$ cat src/rtl/mem_access_stage.sv
// MEM stage of the LA32R pipeline: forwards ALU results and runs load/store accesses
// over a req/ack data-memory port, with lane alignment, extension, ALE and timeout reporting.
module mem_access_stage #(
    parameter int DMEM_TIMEOUT = 255
) (
    input  logic        clk,
    input  logic        rst,
    input  logic        ex_valid,
    input  logic [31:0] ex_alu_res,
    input  logic [31:0] ex_st_data,
    input  logic [3:0]  ex_mem_op,
    input  logic        ex_rf_we,
    input  logic [4:0]  ex_rf_wa,
    output logic        mem_ready,
    output logic        dmem_req,
    output logic [3:0]  dmem_we,
    output logic [31:0] dmem_addr,
    output logic [31:0] dmem_wdata,
    input  logic        dmem_ack,
    input  logic [31:0] dmem_rdata,
    output logic        wb_valid,
    output logic        wb_rf_we,
    output logic [4:0]  wb_rf_wa,
    output logic [31:0] wb_rf_wd,
    output logic        mem_ale,
    output logic        mem_berr
);

    typedef enum logic {IDLE, BUSY} state_t;

    localparam int CW = (DMEM_TIMEOUT > 1) ? $clog2(DMEM_TIMEOUT) : 1;
    localparam logic [CW-1:0] CNT_LAST = CW'((DMEM_TIMEOUT > 0) ? DMEM_TIMEOUT - 1 : 0);

    state_t        state;
    logic [CW-1:0] cnt;
    logic [3:0]    op_q;
    logic [1:0]    off_q;
    logic          rf_we_q;
    logic [4:0]    rf_wa_q;

    logic          is_load;
    logic          is_store;
    logic          is_mem;
    logic          misaligned;
    logic [3:0]    st_we;
    logic [31:0]   st_wdata;
    logic [7:0]    ld_byte;
    logic [15:0]   ld_half;
    logic [31:0]   ld_data;
    logic          timeout_hit;

    assign mem_ready = (state == IDLE);

    // Op bits [1:0] give access size (00 byte, 01 half, 10 word) for both loads and stores.
    always_comb begin
        is_load  = 1'b0;
        is_store = 1'b0;
        case (ex_mem_op)
            4'b1000, 4'b1001, 4'b1010, 4'b1100, 4'b1101: is_load  = 1'b1;
            4'b0100, 4'b0101, 4'b0110:                   is_store = 1'b1;
            default: ;
        endcase
        is_mem     = is_load | is_store;
        misaligned = is_mem &&
                     (((ex_mem_op[1:0] == 2'b01) && ex_alu_res[0]) ||
                      ((ex_mem_op[1:0] == 2'b10) && (ex_alu_res[1:0] != 2'b00)));

        st_we    = 4'b0000;
        st_wdata = ex_st_data;
        case (ex_mem_op[1:0])
            2'b00: begin
                if (is_store) st_we = 4'b0001 << ex_alu_res[1:0];
                st_wdata = {4{ex_st_data[7:0]}};
            end
            2'b01: begin
                if (is_store) st_we = ex_alu_res[1] ? 4'b1100 : 4'b0011;
                st_wdata = {2{ex_st_data[15:0]}};
            end
            default: begin
                if (is_store) st_we = 4'b1111;
            end
        endcase
    end

    always_comb begin
        case (off_q)
            2'd0:    ld_byte = dmem_rdata[7:0];
            2'd1:    ld_byte = dmem_rdata[15:8];
            2'd2:    ld_byte = dmem_rdata[23:16];
            default: ld_byte = dmem_rdata[31:24];
        endcase
        ld_half = off_q[1] ? dmem_rdata[31:16] : dmem_rdata[15:0];
        case (op_q[1:0])
            2'b00:   ld_data = op_q[2] ? {24'b0, ld_byte} : {{24{ld_byte[7]}}, ld_byte};
            2'b01:   ld_data = op_q[2] ? {16'b0, ld_half} : {{16{ld_half[15]}}, ld_half};
            default: ld_data = dmem_rdata;
        endcase
        timeout_hit = (DMEM_TIMEOUT != 0) && (cnt == CNT_LAST);
    end

    always_ff @(posedge clk) begin
        if (rst) begin
            state      <= IDLE;
            cnt        <= '0;
            dmem_req   <= 1'b0;
            dmem_we    <= 4'b0;
            dmem_addr  <= 32'b0;
            dmem_wdata <= 32'b0;
            wb_valid   <= 1'b0;
            wb_rf_we   <= 1'b0;
            wb_rf_wa   <= 5'b0;
            wb_rf_wd   <= 32'b0;
            mem_ale    <= 1'b0;
            mem_berr   <= 1'b0;
            op_q       <= 4'b0;
            off_q      <= 2'b0;
            rf_we_q    <= 1'b0;
            rf_wa_q    <= 5'b0;
        end else begin
            mem_ale  <= 1'b0;
            mem_berr <= 1'b0;
            wb_valid <= 1'b0;
            case (state)
                IDLE: begin
                    if (ex_valid) begin
                        if (!is_mem) begin
                            wb_valid <= 1'b1;
                            wb_rf_we <= ex_rf_we;
                            wb_rf_wa <= ex_rf_wa;
                            wb_rf_wd <= ex_alu_res;
                        end else if (misaligned) begin
                            mem_ale  <= 1'b1;
                            wb_valid <= 1'b1;
                            wb_rf_we <= 1'b0;
                            wb_rf_wa <= ex_rf_wa;
                            wb_rf_wd <= ex_alu_res;
                        end else begin
                            dmem_req   <= 1'b1;
                            dmem_addr  <= {ex_alu_res[31:2], 2'b00};
                            dmem_we    <= st_we;
                            dmem_wdata <= st_wdata;
                            op_q       <= ex_mem_op;
                            off_q      <= ex_alu_res[1:0];
                            rf_we_q    <= ex_rf_we;
                            rf_wa_q    <= ex_rf_wa;
                            cnt        <= '0;
                            state      <= BUSY;
                        end
                    end
                end
                BUSY: begin
                    // Ack takes priority over a timeout landing on the same cycle.
                    if (dmem_ack) begin
                        dmem_req <= 1'b0;
                        dmem_we  <= 4'b0;
                        state    <= IDLE;
                        wb_valid <= 1'b1;
                        wb_rf_we <= op_q[3] & rf_we_q;
                        wb_rf_wa <= rf_wa_q;
                        wb_rf_wd <= op_q[3] ? ld_data : 32'b0;
                    end else if (timeout_hit) begin
                        dmem_req <= 1'b0;
                        dmem_we  <= 4'b0;
                        state    <= IDLE;
                        mem_berr <= 1'b1;
                        wb_valid <= 1'b1;
                        wb_rf_we <= 1'b0;
                        wb_rf_wa <= rf_wa_q;
                        wb_rf_wd <= {dmem_addr[31:2], off_q};
                    end else begin
                        cnt <= cnt + 1'b1;
                    end
                end
                default: state <= IDLE;
            endcase
        end
    end

endmodule

$ cat config.mk
export PLATFORM = ihp-sg13g2
export DESIGN_NAME = mem_access_stage
export DESIGN_NICKNAME = d
export VERILOG_FILES = /design/src/rtl/mem_access_stage.sv
export SDC_FILE = /design/constraint.sdc
export NUM_CORES = 1
export LEC_CHECK = 0
export BUFFER_PORTS_ARGS = -buffer_cell sg13g2_buf_2
export CORE_UTILIZATION = 54
export CTS_CLUSTER_SIZE = 7
export DETAILED_ROUTE_END_ITERATION = 10
export HOLD_SLACK_MARGIN = 0.06
export PLACE_DENSITY = 0.82
export RECOVER_POWER = 25
export SYNTH_ARGS = -nofsm -noshare
export SYNTH_HDL_FRONTEND = slang
export SYNTH_SLANG_ARGS = --single-unit
$ cat constraint.sdc
create_clock -name clk -period 1.6 [get_ports clk]
set_input_delay 0.32 -clock clk [delete_from_list [all_inputs] [get_ports clk]]
set_output_delay 0.32 -clock clk [all_outputs]
set_load 0.01 [all_outputs]
==> results of run 1 <==
## cells in the final DEF, fill, tap and decap left out, drive strengths merged, types with 20 or more instances in the layout
cell	netlist	final
nand2	159	159
inv	19	20
buf	84	380
nor2	59	59
nor3	42	42
o21ai	85	85
mux2	21	21
a21oi	136	136
dfrbpq	129	129
and2	51	51
a221oi	22	22
tiehi	1	129
## repair_timing
| action | 4_1_cts | 5_1_grt |
|---|---|---|
| pin swaps | 0 | 0 |
| gates resized for setup | 1 | 4 |
| setup endpoints to repair | 1 | 11 |
## cells by family after synthesis
family                 Yosys count  share of synthesized area [%]
AO/OA/AOI/OAI                  268                           19.6
XOR/XNOR                         7                          0.762
buffers and inverters          103                           7.28
flip-flops                     129                           47.4
multiplexers                    21                           2.86
other                            2                          0.109
AND/OR/NAND/NOR                362                           21.9
## per-stage QoR
stage / setup slack, ps / utilization, %
after floorplan: 310 / -
after global placement: 128 / 67.2
after detailed placement: 71.3 / 67.2
after CTS: 38.2 / 73.4
after global routing: 9.07 / 73.1
final: 81.4 / 73.1
## per-layer routing
layer	vias to the layer above	part of all wire (%)	track usage (%)	wire length, um
Metal2	3545	49	31.6	17200
Metal5	-	0	0	0
Metal3	350	45	19.8	15900
Metal4	0	6.3	0.471	2240
Metal1	3861	-	-	-
## cell type report
class                      count  area, sq um  area share [%]
clock buffer                  49         1500            8.49
clock inverter                 1         5.44          0.0307
inverter                      19          103           0.584
multi-input combinational    658         6030            34.0
sequential                   129         6320            35.7
tie                          131          951            5.37
timing repair buffer         331         2800            15.8
## flip-flops by register name (all words and copies together), names as in the netlist, 2 cells and up
name        count
wb_rf_wd       32
dmem_addr      30
dmem_we         4
off_q           2
wb_rf_wa        5
cnt             8
dmem_wdata     32
op_q            4
rf_wa_q         5
## worst reg2reg max path: stages (launching register included)
cell,delay (ps)
dfrbpq_1,230
nand4_1,150
or4_1,260
a21o_1,160
buf_1,140
buf_1,170
a221oi_1,180
nor3_1,80
## power by group
group / total, W / internal, W / switching (W)
sequential: 0.00472 / 0.00463 / 0.0000882
clock: 0.00418 / 0.00296 / 0.00122
combinational: 0.000965 / 0.000387 / 0.000578
## worst max path at each step
stage            startpoint           end  slack (ps)  depth (start not counted)
2_1_floorplan  ex_mem_op[1]  wb_rf_wd[19]         310                         10
3_3_place_gp   ex_mem_op[1]  wb_rf_wd[22]         130                          8
3_5_place_dp   ex_mem_op[1]  wb_rf_wd[26]          70                          8
4_1_cts               state     mem_ready          40                          4
5_1_grt               state     mem_ready           9                          4
6_report              state     mem_ready          80                          4
==> results.cfg, run 1 <==
[run_status]
outcome = finished, violations left
violations = fanout limit

[critical_path]
timing.rr.end = wb_rf_wa[0]
worstPathCellList = inv_1, buf_2, buf_2, buf_2
crit_type = register to output port
critPathArrivalTime_ps = 1200
crit_required_ps = 1280
cpMostUsedCell = buf_2
path_delay_family = buffers and inverters
end_kind = output port
r2r_cells = 7
path_buf_inv = 4
startpoint_type = register
slowest_delay_ps = 280
reg2reg_from = cnt[3]
r2r_slack_ps = 130
cp_slowest_cell = dfrbpq_1
crit_fanout = 8

[routing]
drt_iter0_drc = 474
routed_via_density = 5.88
vias = 7756
first_pass_iters = 5
drc = 0
wl_mm = 35.3
ant_nets = 0
detail_route.wl_per_cell_um = 26.8

[global_route]
grt_overflow = 0
grt_max_degree = 17
antenna_found_initial = 0
grtUsageTotal_pct = 12.7
grt_pass1_wl_mm = 53.4
grt_pass1_vias = 7658

[cts]
clkLatencyLatePin_ps = 370
cts_hold_buffers = 0
cts_setup_buffers = 0
cts_buffer_depth = 3
root_buffer = buf_8
clock-sinks = 129
tritoncts = done
cts_max_level = 5
cts_buffers = 49
path_clk_slew_ps = 20

[timing]
slew-limit-headroom_pct = 83.9
worst_slew_pin_slew_ps = 405
finalHoldViolCount = 0
clock_skew_ps = 6.06
hold_ws_ps = 131
setup_viol = 0
drv_slew = 0
fin_crit_sh_pct = 94.9
fin_tns_setup_ps = 0
drv_fanout = 1
max_clock_freq_ghz = 0.659
rsz0062_at_grt = false
min_period_ps = 1520

[floorplanning]
start_util_pct = 55.0
pin_count = 221
die_w_um = 192
core_area_sq_um = 24300
n_tap_cell = 0
fp.dieH_um = 192
die_area_sq_um = 36900
row_count = 41

[synthesis]
postSynthAreaPerCell_sq_um = 14.9
synth-main-ff-cell = dfrbpq_1
synth_cell_types = 30
ys_ff_latch = 129
synth_warnings = 1
yosysTopAreaCellShare_pct = 47.4
ys_top_cells_by_count = nand2_1 (159), a21oi_1 (135), dfrbpq_1 (129), o21ai_1 (85), nor2_1 (59)
synth.most_common_cell = nand2_1
syn_area_sq_um = 13300
ys_seq_area_share_pct = 47.4
synth_area_leaders = dfrbpq_1 (47%), a21oi_1 (9.2%), nand2_1 (8.7%)
synth_cells = 892
yosysTopAreaCell = dfrbpq_1

[finish]
final_cells = 1318
fill_cells = 1173
syn_to_final_growth_pct = 32.9
drive_above_1_share_pct = 17.7
post-route-cell-area_sq_um = 17700
antenna_cells = 0
nets = 1429

[hold_path]
whs_path_depth = 3
min_to = rf_wa_q[3]
holdCritPathClass = input port to register
min_from = ex_rf_wa[3]

[power_and_ir_drop]
p_per_area_nw_per_um2 = 557
leakage_nw = 517
finalPower_w = 0.00986
ir_drop_mv = 15.4

[place]
dpl_cell_area_sq_um = 16300
post-dp-hpwl_mm = 28.4
io_buffers = 218
dpl.cell_count = 1268
gp_congestion = 0.584

[run]
max-cap-violations = 0
Note: power is estimated with default switching activity, not from simulation.
==> run 2, diff against run 1 <==
--- a/config.mk
+++ b/config.mk
@@ -10,7 +10,8 @@
 export CTS_CLUSTER_SIZE = 7
 export DETAILED_ROUTE_END_ITERATION = 10
 export HOLD_SLACK_MARGIN = 0.06
-export PLACE_DENSITY = 0.82
+export MAX_ROUTING_LAYER = Metal4
+export PLACE_DENSITY = 0.9
 export RECOVER_POWER = 25
 export SYNTH_ARGS = -nofsm -noshare
 export SYNTH_HDL_FRONTEND = slang
==> results.cfg, run 2 (synthesis gave the netlist of run 1 again) <==
[cts]
tritoncts = done
clock-sinks = 129
root_buffer = buf_8
path_clk_slew_ps = 20
clkLatencyLatePin_ps = 370
cts_buffer_depth = 3
cts_max_level = 5
cts_buffers = 49

[timing]
drv_fanout = 1
max_clock_freq_ghz = 0.663
rsz0062_at_grt = false
slew-limit-headroom_pct = 81.4
min_period_ps = 1510
fin_tns_setup_ps = 0
finalHoldViolCount = 0
fin_crit_sh_pct = 94.2
setup_viol = 0
hold_ws_ps = 134
drv_slew = 0
clock_skew_ps = 7.43
worst_slew_pin_slew_ps = 466

[global_route]
gr-max-usage-layer = Metal2
grt_util_metal4_pct = 0.254
antenna_found_initial = 0
grt_pass1_wl_mm = 53.3
grt_overflow = 0
grt_use_metal3_pct = 19.1
grt_max_degree = 17
grt_pass1_vias = 7712
use_metal2_pct = 32.4
grtUsageTotal_pct = 17.4

[floorplanning]
row_count = 41
die_w_um = 192
fp.dieH_um = 192
die_area_sq_um = 36900
start_util_pct = 55.0
pin_count = 221
core_area_sq_um = 24300
n_tap_cell = 0

[hold_path]
holdCritPathClass = input port to register

[finish]
final_common_cell = buf_2
fill_cells = 1140
fin_util_pct = 72.8
reg.largest.list = dmem_wdata x32, wb_rf_wd x32, dmem_addr x30
antenna_cells = 0
final_cell_mix = buf_2 (175), nand2_1 (159), buf_1 (152)
nets = 1428
post-route-cell-area_sq_um = 17700
syn_to_final_growth_pct = 32.4
drive_above_1_share_pct = 17.5

[critical_path]
slowest_delay_ps = 250
path_buf_inv = 1
cp_slowest_cell = or4_1
crit_type = register to register
crit_fanout = 8
critPathArrivalTime_ps = 1740
end_kind = register
crit_required_ps = 1830
r2r_slack_ps = 90
worstPathCellList = nand4_1, or4_1, a21o_2, and2_2, buf_2, a221oi_1, a21oi_1
path_delay_family = simple AND/OR/NAND/NOR gates
startpoint_type = register

[routing]
vias = 7832
wl_mm = 35.5
ant_nets = 0
first_pass_iters = 4
detail_route.wl_per_cell_um = 26.9
drc = 0
drt_iter0_drc = 562
routed_via_density = 5.95

[power_and_ir_drop]
ir_drop_mv = 9.19
p_per_area_nw_per_um2 = 556
leakage_nw = 526

[run_status]
violations = fanout limit
outcome = finished, violations left

[place]
post-dp-hpwl_mm = 27.6
io_buffers = 218
dpl_cell_area_sq_um = 16200
gp_congestion = 0.746

[run]
max-cap-violations = 0
-- run 2: cell types whose count changed in the layout (fill, tap and decap cells not counted), sizes merged --
cell,change
buf,-1
-- run 2: through the flow --
stage	setup slack, ps	power (W)	cells
finish	92.5	0.00983	1317
global route	11.1	0.0101	1317
CTS	3.11	0.00984	1315
detailed placement	77.4	0.00569	1265
global placement	114	0.00566	1265
floorplan	310	0.00530	1021
-- run 2: repair_timing --
item                                    4_1_cts  5_1_grt
gates resized for setup                       0        9
setup buffers                                 0        2
hold buffers                                  0        0
endpoints found under the setup margin        0       31
-- run 2: worst register-to-register path: cells and delay by family (launching register included) --
kind | cells | stage delay [ps]
flip-flops | 1 | 210
AO/OA/AOI/OAI | 3 | 470
AND/OR/NAND/NOR | 3 | 560
buffers and inverters | 1 | 140
-- run 2: routing by layer --
layer | vias to the layer above | wire length (um)
Metal5 | - | 0
Metal4 | 0 | 1980
Metal3 | 366 | 15400
Metal2 | 3604 | 18100
Metal1 | 3862 | -
-- run 2: layout make-up --
| cell class | count | area [sq um] | share of cell area, % |
|---|---|---|---|
| tie | 131 | 951 | 5.38 |
| multi-input combinational | 658 | 6030 | 34.2 |
| sequential | 129 | 6320 | 35.8 |
| clock inverter | 1 | 5.44 | 0.0308 |
| inverter | 19 | 103 | 0.586 |
| timing repair buffer | 330 | 2740 | 15.5 |
| clock buffer | 49 | 1500 | 8.52 |
-- run 2: where the power goes --
group,switching (W),internal [W],total [W]
combinational,0.000593,0.000377,0.000970
clock,0.00118,0.00296,0.00414
sequential,0.0000855,0.00463,0.00471
-- run 2: worst paths after layout --
check,start,to,cells after the start
hold reg to reg,dmem_we[3],dmem_we[3],2
setup reg to reg,cnt[4],wb_rf_wd[22],7
hold / removal,ex_alu_res[21],dmem_addr[21],3
setup / recovery,cnt[4],wb_rf_wd[22],7
==> run 3, diff against run 2 <==
--- a/config.mk
+++ b/config.mk
@@ -12,7 +12,9 @@
 export HOLD_SLACK_MARGIN = 0.06
 export MAX_ROUTING_LAYER = Metal4
 export PLACE_DENSITY = 0.9
-export RECOVER_POWER = 25
+export RECOVER_POWER = 100
+export REMOVE_ABC_BUFFERS = 1
+export SLEW_MARGIN = 20
 export SYNTH_ARGS = -nofsm -noshare
 export SYNTH_HDL_FRONTEND = slang
 export SYNTH_SLANG_ARGS = --single-unit
==> results.cfg, run 3 (synthesis gave the netlist of run 1 again) <==
[run_status]
outcome = finished, violations left
violations = fanout limit

[routing]
wl_metal2_mm = 17.0
dr_wl_metal3_mm = 15.7
ant_nets = 0
drc = 0
vias = 7576
first_pass_iters = 5
routed_via_density = 5.74
wl_mm = 34.6
drt_iter0_drc = 576
metal4WireLength_mm = 1.91
detail_route.wl_per_cell_um = 26.2

[place]
io_buffers = 218
dpl.cell_count = 1270
gp_congestion = 0.722
post-dp-hpwl_mm = 27.4
pre_cts_ws_ps = 58.6
dpl_cell_area_sq_um = 16300

[global_route]
grt_pass1_vias = 7679
grt_max_degree = 17
grt_pass1_wl_mm = 52.8
grt_overflow = 0
grtUsageTotal_pct = 17.2
antenna_found_initial = 0

[floorplanning]
row_count = 41
fp.dieH_um = 192
start_util_pct = 55.0
core_area_sq_um = 24300
pin_count = 221
die_w_um = 192
n_tap_cell = 0
die_area_sq_um = 36900

[timing]
max_clock_freq_ghz = 0.646
clock_skew_ps = 6.68
finalHoldViolCount = 0
drv_slew = 0
setup_viol = 0
worst_slew_pin_slew_ps = 473
drv_fanout = 1
slew-limit-headroom_pct = 81.1
rsz0062_at_grt = false
min_period_ps = 1550
fin_crit_sh_pct = 96.8
worst_slack_ps = 51.6

[finish]
reg.largest.list = dmem_wdata x32, wb_rf_wd x32, dmem_addr x30
final_common_cell = buf_1
final_cell_mix = buf_1 (214), nand2_1 (159), a21oi_1 (135)
syn_to_final_growth_pct = 32.0
final_cells = 1320
nets = 1431
drive_above_1_share_pct = 12.9
antenna_cells = 0
post-route-cell-area_sq_um = 17600

[cts]
clkLatencyLatePin_ps = 370
clock-sinks = 129
tritoncts = done
cts_buffer_depth = 3
root_buffer = buf_8
cts_setup_buffers = 0
cts_max_level = 5
cts_buffers = 49
path_clk_slew_ps = 20

[critical_path]
cp_slowest_cell = dfrbpq_1
end_kind = register
slowest_delay_ps = 220
critPathArrivalTime_ps = 1790
crit_fanout = 8
startpoint_type = register
worstPathCellList = nand4_1, or4_1, a21o_2, nand2_1, buf_2, buf_1, o21ai_1, a21oi_1
crit_required_ps = 1840
crit_type = register to register
r2r_cells = 8

[run]
max-cap-violations = 0

[hold_path]
whs_path_depth = 3
holdCritPathClass = input port to register

[power_and_ir_drop]
p_int_w = 0.00795
pwr-share-seq_pct = 48.0
switching_share_pct = 19.1
p_per_area_nw_per_um2 = 559
clkPwrFrac_pct = 42.5
p_comb_share_pct = 9.6
leakage_nw = 521
p_sw_w = 0.00188
ir_drop_mv = 7.08
[run 3: cell types whose count changed in the layout (fill, tap and decap cells not counted), sizes merged]
| cell | change |
|---|---|
| buf | +3 |
[run 3: power by group through the flow]
stage / Combinational, W / Clock, W / Sequential (W)
floorplan: 0.000409 / 0 / 0.00477
global placement: 0.000932 / 0 / 0.00474
detailed placement: 0.000956 / 0 / 0.00475
CTS: 0.000967 / 0.00419 / 0.00472
global route: 0.00104 / 0.00435 / 0.00473
finish: 0.000942 / 0.00417 / 0.00471
[run 3: critical path, delay by kind of cell, from the launching register on]
family	cells	cell delay, ps
AOI/OAI and AO/OA	3	400
buffers and inverters	2	360
DFF	1	220
and+or+nand+nor	3	420
[run 3: area by class of cell]
cell class,count,area (sq um)
Clock buffer,49,1500
Timing Repair Buffer,333,2680
Multi-Input combinational cell,658,6030
Tie cell,131,951
Sequential cell,129,6320
Fill cell,1175,6660
Clock inverter,1,5.44
Inverter,19,103
[run 3: per-layer routing]
layer	GRT usage, %	vias to the layer above	part of all wire, %
Metal5	-	-	0
Metal3	19.5	306	45
Metal1	-	3872	-
Metal4	0.822	0	5.5
Metal2	30.5	3398	49
[run 3: timing repair]
item / CTS / global route
endpoints found under the hold margin: 0 / 0
hold buffers: 0 / 0
resized for setup: 0 / 4
endpoints found under the setup margin: 0 / 8
[run 3: worst paths after layout]
path | start | slack (ps) | endpoint
setup / recovery | cnt[4] | 50 | wb_rf_wd[24]
hold / removal | ex_alu_res[11] | 130 | dmem_addr[11]
setup reg to reg | cnt[4] | 50 | wb_rf_wd[24]
hold reg to reg | dmem_we[2] | 290 | dmem_we[2]
[run 3: through the flow]
stage          TNS, ps  util, %  power, W  hold slack, ps
2_1_floorplan  -102170        -   0.00518             272
3_3_place_gp         0     67.2   0.00567             275
3_5_place_dp         0     67.2   0.00570             283
4_1_cts              0     73.4   0.00987             107
5_1_grt              0     72.6    0.0101             106
6_report             0     72.6   0.00983             131
